--- src/rtl/fifo_sync_pkg.sv ---
`default_nettype none
// ============================================================================
// Module      : fifo_sync_pkg
// Description : Shared types and default sizing for the synchronous FWFT FIFO.
//               fifo_op_e names the combination of effective read/write
//               happening at a clock edge: {write, read}.
// Revision    : 1.0 - initial release
// ============================================================================
package fifo_sync_pkg;

  localparam int DEFAULT_BIT_WIDTH  = 16;
  localparam int DEFAULT_FIFO_DEPTH = 8;

  // Bit 1 = effective write, bit 0 = effective read.
  typedef enum logic [1:0] {
    OP_IDLE  = 2'b00,
    OP_READ  = 2'b01,
    OP_WRITE = 2'b10,
    OP_BOTH  = 2'b11
  } fifo_op_e;

endpackage : fifo_sync_pkg
`default_nettype wire

--- src/rtl/fifo_sync.sv ---
`default_nettype none
// ============================================================================
// Module      : fifo_sync
// Description : Single-clock first-word-fall-through FIFO with registered
//               empty/full flags and combinational look-ahead (_next) flags.
// Ports       : clk             - system clock, rising edge
//               rst             - asynchronous active-high reset
//               read_en         - pop head entry at this edge
//               read_data       - current head entry (no read latency)
//               write_en        - push write_data at this edge
//               write_data      - data to push
//               fifo_empty      - registered empty flag
//               fifo_full       - registered full flag
//               fifo_empty_next - value fifo_empty takes after this edge
//               fifo_full_next  - value fifo_full takes after this edge
// Revision    : 1.0 - initial release
// ============================================================================
module fifo_sync
  import fifo_sync_pkg::*;
#(
  parameter int BIT_WIDTH  = DEFAULT_BIT_WIDTH,
  parameter int FIFO_DEPTH = DEFAULT_FIFO_DEPTH
) (
  input  logic                 clk,
  input  logic                 rst,
  input  logic                 read_en,
  output logic [BIT_WIDTH-1:0] read_data,
  input  logic                 write_en,
  input  logic [BIT_WIDTH-1:0] write_data,
  output logic                 fifo_empty,
  output logic                 fifo_full,
  output logic                 fifo_empty_next,
  output logic                 fifo_full_next
);

  localparam int ADDR_W = $clog2(FIFO_DEPTH);
  localparam int PTR_W  = ADDR_W + 1;   // MSB is the wrap bit

  logic [BIT_WIDTH-1:0] mem [FIFO_DEPTH];
  logic [PTR_W-1:0]     rd_ptr;
  logic [PTR_W-1:0]     wr_ptr;
  logic [PTR_W-1:0]     rd_ptr_next;
  logic [PTR_W-1:0]     wr_ptr_next;
  logic                 do_read;
  logic                 do_write;
  fifo_op_e             op;

  // A write at full is accepted only when a read frees a slot in the same
  // edge; full implies non-empty, so that read is always effective.
  assign do_read  = read_en & ~fifo_empty;
  assign do_write = write_en & (~fifo_full | read_en);
  assign op       = fifo_op_e'({do_write, do_read});

  always_comb begin
    rd_ptr_next = rd_ptr;
    wr_ptr_next = wr_ptr;
    case (op)
      OP_READ:  rd_ptr_next = rd_ptr + PTR_W'(1);
      OP_WRITE: wr_ptr_next = wr_ptr + PTR_W'(1);
      OP_BOTH: begin
        rd_ptr_next = rd_ptr + PTR_W'(1);
        wr_ptr_next = wr_ptr + PTR_W'(1);
      end
      default: ;
    endcase
  end

  // Equal pointers = empty; same index but opposite wrap bit = full.
  assign fifo_empty_next = (rd_ptr_next == wr_ptr_next);
  assign fifo_full_next  = (rd_ptr_next[ADDR_W-1:0] == wr_ptr_next[ADDR_W-1:0]) &&
                           (rd_ptr_next[ADDR_W] != wr_ptr_next[ADDR_W]);

  assign read_data = mem[rd_ptr[ADDR_W-1:0]];

  always_ff @(posedge clk or posedge rst) begin
    if (rst) begin
      rd_ptr     <= '0;
      wr_ptr     <= '0;
      fifo_empty <= 1'b1;
      fifo_full  <= 1'b0;
    end else begin
      rd_ptr     <= rd_ptr_next;
      wr_ptr     <= wr_ptr_next;
      fifo_empty <= fifo_empty_next;
      fifo_full  <= fifo_full_next;
    end
  end

  // Storage is cleared on reset so the head reads as zero afterwards.
  always_ff @(posedge clk or posedge rst) begin
    if (rst) begin
      for (int i = 0; i < FIFO_DEPTH; i++) begin
        mem[i] <= '0;
      end
    end else if (do_write) begin
      mem[wr_ptr[ADDR_W-1:0]] <= write_data;
    end
  end

endmodule : fifo_sync
`default_nettype wire

--- config.mk ---
export PLATFORM = ihp-sg13g2
export DESIGN_NAME = fifo_sync
export DESIGN_NICKNAME = d
export VERILOG_FILES = /design/src/rtl/fifo_sync_pkg.sv /design/src/rtl/fifo_sync.sv
export SDC_FILE = /design/constraint.sdc
export NUM_CORES = 1
export LEC_CHECK = 0
export ABC_AREA = 0
export BUFFER_PORTS_ARGS = -buffer_cell sg13g2_buf_2
export CAP_MARGIN = 20
export CELL_PAD_IN_SITES_DETAIL_PLACEMENT = 2
export CELL_PAD_IN_SITES_GLOBAL_PLACEMENT = 2
export CORE_ASPECT_RATIO = 0.8
export CORE_MARGIN = 24
export CORE_UTILIZATION = 47
export DETAILED_ROUTE_END_ITERATION = 7
export HOLD_SLACK_MARGIN = 0.06
export PLACE_DENSITY_LB_ADDON = 0.1
export SETUP_SLACK_MARGIN = 0.3
export SLEW_MARGIN = 20
export SYNTH_ARGS = -nofsm -noshare
export SYNTH_HDL_FRONTEND = slang
export SYNTH_SLANG_ARGS = --single-unit
export TNS_END_PERCENT = 10
--- constraint.sdc ---
create_clock -name clk -period 3.37 [get_ports clk]
set_input_delay 0 -clock clk [delete_from_list [all_inputs] [get_ports clk]]
set_output_delay 0 -clock clk [all_outputs]
set_load 0.01 [all_outputs]
==> impl_metrics.toml, run 1 <==
[sta]
rsz0062_at_grt = "no"
fin_skew_ps = 7.19
fmax_mhz = 452
holdWs_ps = 245
finalHoldViolCount = 0
fin_crit_ps = 2210
relSlewSlack_pct = 69.2
slew_viol_final = 0
setup_viol = 0
drv_fanout = 1
tns_ps = 0
tightestPinTransition_ps = 773
period_share_pct = 65.7

[global_routing]
grt_usage_pct = 7.20
grt_overflow_total = 0
grt_pass1_vias = 4419
antenna_found_initial = 0
grt_pass1_wl_microns = 34300
grt_start_max_net_pins = 17

[synth]
avgSynthCellArea_sq_um = 28.3
ys_ff_latch = 138
synth_nets = 432
synthCells = 412
yosysMostFrequentCell = "mux2_1"
ys_types = 24
synthTopCellsByCount = "mux2_1 (144), dfrbpq_1 (138), mux4_1 (32), buf_1 (21), buf_2 (12)"
yosys_most_used_dff = "dfrbpq_1"
yosysTopAreaCellShare_pct = 58.0
yosys_warnings = 1
synth_seq_area_share_pct = 58.0
synth_top_area_cell = "dfrbpq_1"
syn_area_sq_um = 11700
ys_top_cells_by_area = "dfrbpq_1 (58%), mux2_1 (22%), mux4_1 (10%), buf_1 (1.3%), buf_8 (1.2%)"

[floorplanning]
io_pins = 40
die_h_microns = 189
die-area_sq_um = 42300
start_util_pct = 48.7
rows = 36
tapCellCount = 0
die_w_microns = 224
core_area_sq_um = 23900

[route]
ant_nets = 0
drc = 0
via_per_inst = 7.12
wire_per_inst_microns = 41.3
vias = 3825
drt_iter0_drc = 172
routed_wl_microns = 22200
drt_pass1_iterations = 4

[place]
port_buffers = 39
gp_congestion = 0.483
dp_cells = 459
dp_hpwl_microns = 15200

[outcome]
failed_checks = "fanout limit"
status = "complete, but fails checks"

[clock_network]
cts_num_sinks = 138
ctsHoldBuffers = 19
clock_path_buffers = 3
path_clk_slew_ps = 20
ctsRootBufferMaster = "buf_8"
insertion_delay_ps = 370
cts_setup_buffers = 0
cts_tree = "built"
cts_max_level = 5
cts_resized = 0
cts_inserted_buffers = 49

[worst_setup_path]
path_max_fanout = 8
criticalPathCategory = "reg -> out"
cp_data_arrival_time_ps = 2210
required_ps = 3370
end_kind = "output port"
start_kind = "register"

[worst_hold_path]
hp-class = "in -> reg"

[layout]
multiInputGateArea_sq_um = 4330
areaGrowthSynthToFinish_pct = 17.9
antenna_cells = 0
final_cells = 537
drive_above_1_share_pct = 16.6
nets = 549
seq_area_sq_um = 6760
fillCellCount = 1206

[pwr]
powerDensity_nw_per_um2 = 564
leakagePower_uw = 0.752
irDropWorstVdd_mv = 8.83

[run]
cap_violations = 0
## flip-flops by register name, summed over array words and instances, names as in the netlist
name        flops
fifo_empty      1
fifo_full       1
mem           128
rd_ptr          4
wr_ptr          4
## logic make-up (layout without fill, tap and decap cells)
family / after synthesis / in the layout / share of synthesized area [%]
muxes: 176 / 176 / 32.9
buffers and inverters: 53 / 178 / 4.84
and+or+nand+nor: 27 / 27 / 2.10
xor gates and xnor gates: 15 / 15 / 1.87
AOI/OAI and AO/OA: 3 / 3 / 0.295
DFF: 138 / 138 / 58.0
## final cells by class
type / instances / share of cell area [%]
Sequential cell: 138 / 49.2
Multi-Input combinational cell: 221 / 31.5
Clock buffer: 49 / 10.9
Timing Repair Buffer: 111 / 7.64
Clock inverter: 10 / 0.396
Inverter: 8 / 0.317
## layout by cell type, fill, tap and decap left out
| cell | Yosys | routed |
|---|---|---|
| nand2_1 | 3 | 3 |
| mux4_1 | 32 | 32 |
| a221oi_1 | 1 | 1 |
| buf_1 | 21 | 52 |
| buf_16 | 1 | 16 |
| buf_2 | 12 | 40 |
| nor4_1 | 2 | 2 |
| nor2_1 | 5 | 5 |
| and3_1 | 1 | 1 |
| dfrbpq_1 | 138 | 138 |
| buf_8 | 6 | 33 |
| or3_1 | 1 | 1 |
| nand2b_1 | 2 | 2 |
| inv_1 | 8 | 18 |
| nand3_1 | 4 | 4 |
| and2_1 | 1 | 1 |
| xnor2_1 | 9 | 9 |
| o21ai_1 | 1 | 1 |
| nor3_1 | 6 | 6 |
| mux2_1 | 144 | 144 |
| dlygate4sd3_1 | 0 | 19 |
| nand4_1 | 2 | 2 |
| a22oi_1 | 1 | 1 |
| xor2_1 | 6 | 6 |
## power breakdown
| part | internal [uW] | switching (uW) |
|---|---|---|
| Combinational | 1280 | 808 |
| Clock | 1410 | 601 |
| Sequential | 3330 | 310 |
| Total | 6030 | 1720 |
## worst max-delay path, cell delays in order, from the launching register on
cell	delay, ps
dfrbpq_1	180
buf_1	230
buf_1	260
buf_1	270
buf_1	360
mux4_1	320
mux2_1	120
buf_2	90
## routing by layer
layer   global-route usage, %  up-vias  wire, microns
Metal3                   11.6       25          10200
Metal4                      0        0            195
Metal5                      0        -              0
Metal1                      -     1878              -
Metal2                   17.9     1922          11800
## metrics by stage
stage               power [uW]  util, %  setup WS (ps)  cell area (sq um)
floorplan                 5180        -            806              11700
global placement          5670     49.7           1520              11900
detailed placement        5730     49.7           1500              11900
CTS                       7800     57.5           1110              13700
global route              8100     57.5            985              13700
finish                    7740     57.5           1160              13700
## path summary, 6_finish.rpt
kind,start,end,slack [ps],depth (start not counted)
max in group asynchronous,rst,mem[18],1950,8
min reg2reg,mem[18],mem[18],310,1
min,read_en,rd_ptr[0],240,4
min in group asynchronous,rst,fifo_full,430,4
max,rd_ptr[1],read_data[11],1160,7
max reg2reg,wr_ptr[1],mem[23],1500,4
Note: power is estimated with default switching activity, not from simulation.
==> inputs of run 2 (changes only) <==
- ABC_AREA: 0 -> 1
- CORE_UTILIZATION: 47 -> 41
- clock period: 3.37 -> 2.06 ns (I/O delays scaled with it)
==> run 2 against run 1 <==
Net effect:
- the flow still finishes with violations (fanout limit)
- via count grew 41%
- global-route usage grew 0.70 points
- final area grew 1.4%
- synthesized area shrank 0.86%
- non-clock buffer count grew 28
- first-iteration DRC count grew 31%
- total power grew 56%
- critical endpoint is now read_data[14]
- highest routed layer unchanged
==> impl_metrics.toml, run 2 <==
[worst_hold_path]
hp-class = "in -> async"

[place]
dp_hpwl_microns = 19600
gp_congestion = 0.461
post-place-ws_ps = 643
port_buffers = 39

[layout]
multiInputGateArea_sq_um = 4100
largest_register_ffs = 128
top_regs = "mem (128), rd_ptr (4), wr_ptr (4)"
final_common_cell = "nand2_1"
drive_above_1_share_pct = 14.1
antenna_cells = 0
fillCellCount = 1704
layout_common_cells = "nand2_1 (155), o21ai_1 (141), dfrbpq_1 (137), buf_1 (74), inv_1 (49)"
nets = 839
fin_util_pct = 50.4
top_register = "mem"
seq_area_sq_um = 6760
areaGrowthSynthToFinish_pct = 20.6

[worst_setup_path]
cp_slowest_cell = "dfrbpq_1"
critical_path.most_common_cell = "buf_1"
start_kind = "register"
path_max_fanout = 8
critPathMaxStageDelay_ps = 320
r2r_slack_ps = 640
criticalPathCategory = "reg -> out"
cp_data_arrival_time_ps = 1660
required_ps = 2060
end_kind = "output port"
crit_chain = "inv_1 -> buf_1 -> buf_1 -> a21o_1 -> a221oi_1 -> a21oi_1 -> buf_2"

[synth]
synth_simple_gate_area_share_pct = 15.6
synth_comb_area_leader = "compound AO/OA/AOI/OAI gates"
yosysTopAreaCellShare_pct = 58.5
synth_mux_area_share_pct = 1.57
ys_ff_latch = 138
synth_xor_area_share_pct = 0.503
yosys_warnings = 1
synth_seq_area_share_pct = 58.5
ys_top_cells_by_area = "dfrbpq_1 (59%), o21ai_1 (11%), nand2_1 (9.7%), a221oi_1 (2.9%), inv_1 (1.9%)"
syn_area_sq_um = 11600
ys_types = 24
synthCells = 675
synth_nets = 695
synthTopCellsByCount = "nand2_1 (155), o21ai_1 (141), dfrbpq_1 (138), inv_1 (41), a221oi_1 (23)"
yosys_most_used_dff = "dfrbpq_1"
synth-compound-area-share_pct = 17.7
avgSynthCellArea_sq_um = 17.1
synth_top_area_cell = "dfrbpq_1"
yosysMostFrequentCell = "nand2_1"

[floorplanning]
rows = 39
tapCellCount = 0
die-area_sq_um = 46700
io_pins = 40
start_util_pct = 41.8
die_w_microns = 236
core_area_sq_um = 27700
die_h_microns = 198

[sta]
drv_fanout = 1
finalHoldViolCount = 0
fin_crit_ps = 1660
period_share_pct = 80.7
rsz0062_at_grt = "yes"
tightestPinTransition_ps = 259
fin_skew_ps = 6.08
tns_ps = 0
slew_viol_final = 0
setup_slack_ps = 397
holdWs_ps = 76.3
relSlewSlack_pct = 89.7
fmax_mhz = 601
setup_viol = 0

[global_routing]
grt_overflow_total = 0
antenna_found_initial = 0
grt_usage_pct = 7.91
grt_start_max_net_pins = 17
grt_pass1_vias = 6020
grt_pass1_wl_microns = 42300

[clock_network]
cts_tree = "built"
cts_inserted_buffers = 49
path_clk_slew_ps = 30
ctsRootBufferMaster = "buf_8"
cts_num_sinks = 138
clock_path_buffers = 3
cts_max_level = 5
insertion_delay_ps = 370

[route]
routed_wl_microns = 27100
wire_per_inst_microns = 32.8
ant_nets = 0
drt_pass1_iterations = 5
vias = 5400
drt_iter0_drc = 225
via_per_inst = 6.53
drc = 0

[outcome]
status = "complete, but fails checks"
failed_checks = "fanout limit"

[pwr]
irDropWorstVdd_mv = 9.88
leakagePower_uw = 0.936
powerDensity_nw_per_um2 = 867

[run]
cap_violations = 0
[run 2: what timing repair did]
| action | 4_1_cts | 5_1_grt |
|---|---|---|
| hold buffers | 19 | 0 |
| gates resized for setup | 1 | 6 |
| endpoints found under the hold margin | 136 | 0 |
| setup buffers | 0 | 0 |
| endpoints found under the setup margin | 9 | 15 |
[run 2: worst paths after layout]
check / to / cells past startpoint / from
worst max-delay path: read_data[14] / 7 / rd_ptr[2]
min in group clk: mem[122] / 2 / mem[122]
worst min-delay path: mem[50] / 3 / rst
worst min register to register: mem[122] / 2 / mem[122]
max in group asynchronous: mem[54] / 5 / rst
worst max register to register: mem[87] / 7 / wr_ptr[0]
[run 2: area by class of cell]
cell class | instances | share of cell area [%]
inverter | 43 | 1.76
clock inverter | 10 | 0.391
sequential | 138 | 48.5
clock buffer | 49 | 10.8
timing repair buffer | 139 | 9.08
multi-input combinational | 448 | 29.4
[run 2: worst max-delay path, delay by kind of cell, from the launching register on]
kind	cells	cell delay, ps
compound gates	3	320
buf+inv	4	660
flops	1	320
[run 2: routing by layer]
layer,vias to the layer above,global-route usage [%],wire length [microns]
Metal5,-,0,0
Metal4,0,0,196
Metal3,41,12.5,11800
Metal2,2652,19.9,15100
Metal1,2707,-,-
[run 2: cells by family after synthesis]
kind of cell | count (synthesis)
multiplexers | 10
XOR/XNOR | 4
AO/OA/AOI/OAI | 207
flip-flops | 138
buffers and inverters | 89
AND/OR/NAND/NOR | 227
[run 2: stage by stage]
| step | instances | instance area [sq um] | total power [uW] |
|---|---|---|---|
| 3_3_place_gp | 749 | 12000 | 8600 |
| 6_report | 827 | 13900 | 12100 |
| 5_1_grt | 827 | 13900 | 12700 |
| 4_1_cts | 827 | 13900 | 12100 |
| 3_5_place_dp | 749 | 12000 | 8750 |
| 2_1_floorplan | 675 | 11600 | 7620 |
[run 2: power by group]
part           total (uW)  internal [uW]  switching, uW
Clock                3300           2310            983
Combinational        2990           1170           1820
Sequential           5790           5310            488
==> inputs of run 3 (changes only) <==
- ABC_AREA: 1 -> 0
- CORE_UTILIZATION: 41 -> 42
- clock period: 2.06 -> 1.3 ns (I/O delays scaled with it)
==> run 3 against run 2 <==
Net effect:
- the flow finishes with violations (hold timing, fanout limit, setup timing)
- clock skew hardly changed
- utilization increased by 5.9 points
- register-to-register slack got worse by 930 ps
- non-clock buffer count rose by 34
- routed wire length is 13% lower
- clock-buffer cell count did not move
- cell count fell by 28%
- largest power group unchanged
- total power up 75%
- final area increased by 7.8%
==> impl_metrics.toml, run 3 (same netlist as run 1, synthesis figures left out) <==
[outcome]
status = "complete, but fails checks"
failed_checks = "hold timing, fanout limit, setup timing"

[worst_setup_path]
required_ps = 1300
criticalPathCategory = "reg -> out"
path_max_fanout = 6
start_kind = "register"
end_kind = "output port"
cp_data_arrival_time_ps = 1590
worstSetupStartpoint = "wr_ptr[2]"
r2r_start = "fifo_empty"
r2r_cells = 13

[sta]
setup_slack_ps = -291
finalHoldViolCount = 2
tightestPinTransition_ps = 267
fmax_mhz = 629
drv_fanout = 1
holdWs_ps = -41.2
fin_crit_ps = 1590
period_share_pct = 122
slew_viol_final = 0
rsz0062_at_grt = "yes"
fin_skew_ps = 6.17
setup_viol = 10
relSlewSlack_pct = 89.3

[route]
wire_per_inst_microns = 39.3
ant_nets = 0
via_per_inst = 6.66
drt_iter0_drc = 141
drt_pass1_iterations = 4
routed_wl_microns = 23500
vias = 3992
drc = 0

[pwr]
powerDensity_nw_per_um2 = 1410
leakagePower_uw = 0.869
irDropWorstVdd_mv = 13.3

[layout]
layout_common_cells = "mux2_1 (144), dfrbpq_1 (132), buf_1 (60), buf_2 (59), buf_8 (57)"
largest_register_ffs = 128
final_common_cell = "mux2_1"
seq_area_sq_um = 6770
nets = 611
drive_above_1_share_pct = 27.5
antenna_cells = 0
top_regs = "mem (128), rd_ptr (4), wr_ptr (4)"
fillCellCount = 1370
areaGrowthSynthToFinish_pct = 28.8
fin_util_pct = 56.3
multiInputGateArea_sq_um = 4410
stdcell_area_sq_um = 15000
top_register = "mem"

[global_routing]
grt_start_max_net_pins = 17
antenna_found_initial = 0
grt_pass1_vias = 4612
grt_usage_pct = 6.82
grt_pass1_wl_microns = 35200
grt_overflow_total = 0

[floorplanning]
io_pins = 40
tapCellCount = 0
core_area_sq_um = 26700
rows = 38
die_w_microns = 234
start_util_pct = 43.7
die-area_sq_um = 46100
die_h_microns = 197

[place]
port_buffers = 39
gp_congestion = 0.481
dpl_cell_area_sq_um = 12200
dp_hpwl_microns = 15400

[worst_hold_path]
hp-class = "in -> reg"
min_from = "read_en"
min_path_cells = 4

[clock_network]
cts_num_sinks = 138
clock_path_buffers = 3
cts_max_level = 5
cts_inserted_buffers = 49
insertion_delay_ps = 370
ctsRootBufferMaster = "buf_8"
ctsHoldBuffers = 18
path_clk_slew_ps = 30
cts_tree = "built"

[run]
cap_violations = 0
## run 3: changes by cell type in the layout (fill, tap and decap cells not counted), sizes merged, moves of 6 or more
cell    before  now
a221oi      23    1
nor3         0    6
mux2        10  144
mux4         0   32
nand3       21    4
inv         53   18
nand2      167    3
buf        169  204
xnor2        3    9
a22oi       16    1
o21ai      141    1
nand2b      22    2
a21oi       22    0
## run 3: worst paths after layout
check,end,slack [ps]
max,fifo_empty_next,-290
min,rd_ptr[2],-40
max in group asynchronous,mem[42],500
max reg2reg,fifo_full,-290
min reg2reg,rd_ptr[2],310
min in group asynchronous,mem[81],240
## run 3: power breakdown
part / internal [uW] / switching [uW]
combinational: 4140 / 2400
sequential: 8650 / 785
clock: 3670 / 1540
total: 16500 / 4720
## run 3: metal layers
layer | wire, microns | global-route usage (%) | vias to the layer above
Metal4 | 90 | 0 | 0
Metal5 | 0 | 0 | -
Metal1 | - | - | 2017
Metal2 | 12400 | 15.9 | 1963
Metal3 | 11100 | 11.7 | 12
## run 3: layout make-up
type | count | area share [%]
multi-input combinational | 221 | 29.4
sequential | 138 | 45.1
clock buffer | 49 | 10.0
inverter | 8 | 0.338
timing repair buffer | 173 | 14.8
clock inverter | 10 | 0.362
## run 3: timing repair
action                     4_1_cts  5_1_grt
setup endpoints to repair      149      147
pin swaps                       17       11
setup buffers                   32       12
resized for setup               74       22
hold endpoints to repair       148        3
## run 3: worst max-delay path, cell delays in order, from the launching register on
cell and delay [ps]:
dfrbpq_1 260, xor2_1 160, xnor2_1 180, nor2_1 90, a221oi_1 180, buf_2 140
buf_1 90, nor3_2 40, buf_2 90
## run 3: metrics by stage
step	setup slack, ps	hold WS, ps	TNS (ps)	power (uW)	cells
4_1_cts	-159	-78.1	-906	21000	587
3_3_place_gp	47.1	234	0	14800	478
2_1_floorplan	109	115	0	13400	412
5_1_grt	-440	-49.3	-2930	22100	599
6_report	-291	-41.2	-1120	21200	599
3_5_place_dp	10.6	236	0	15000	478
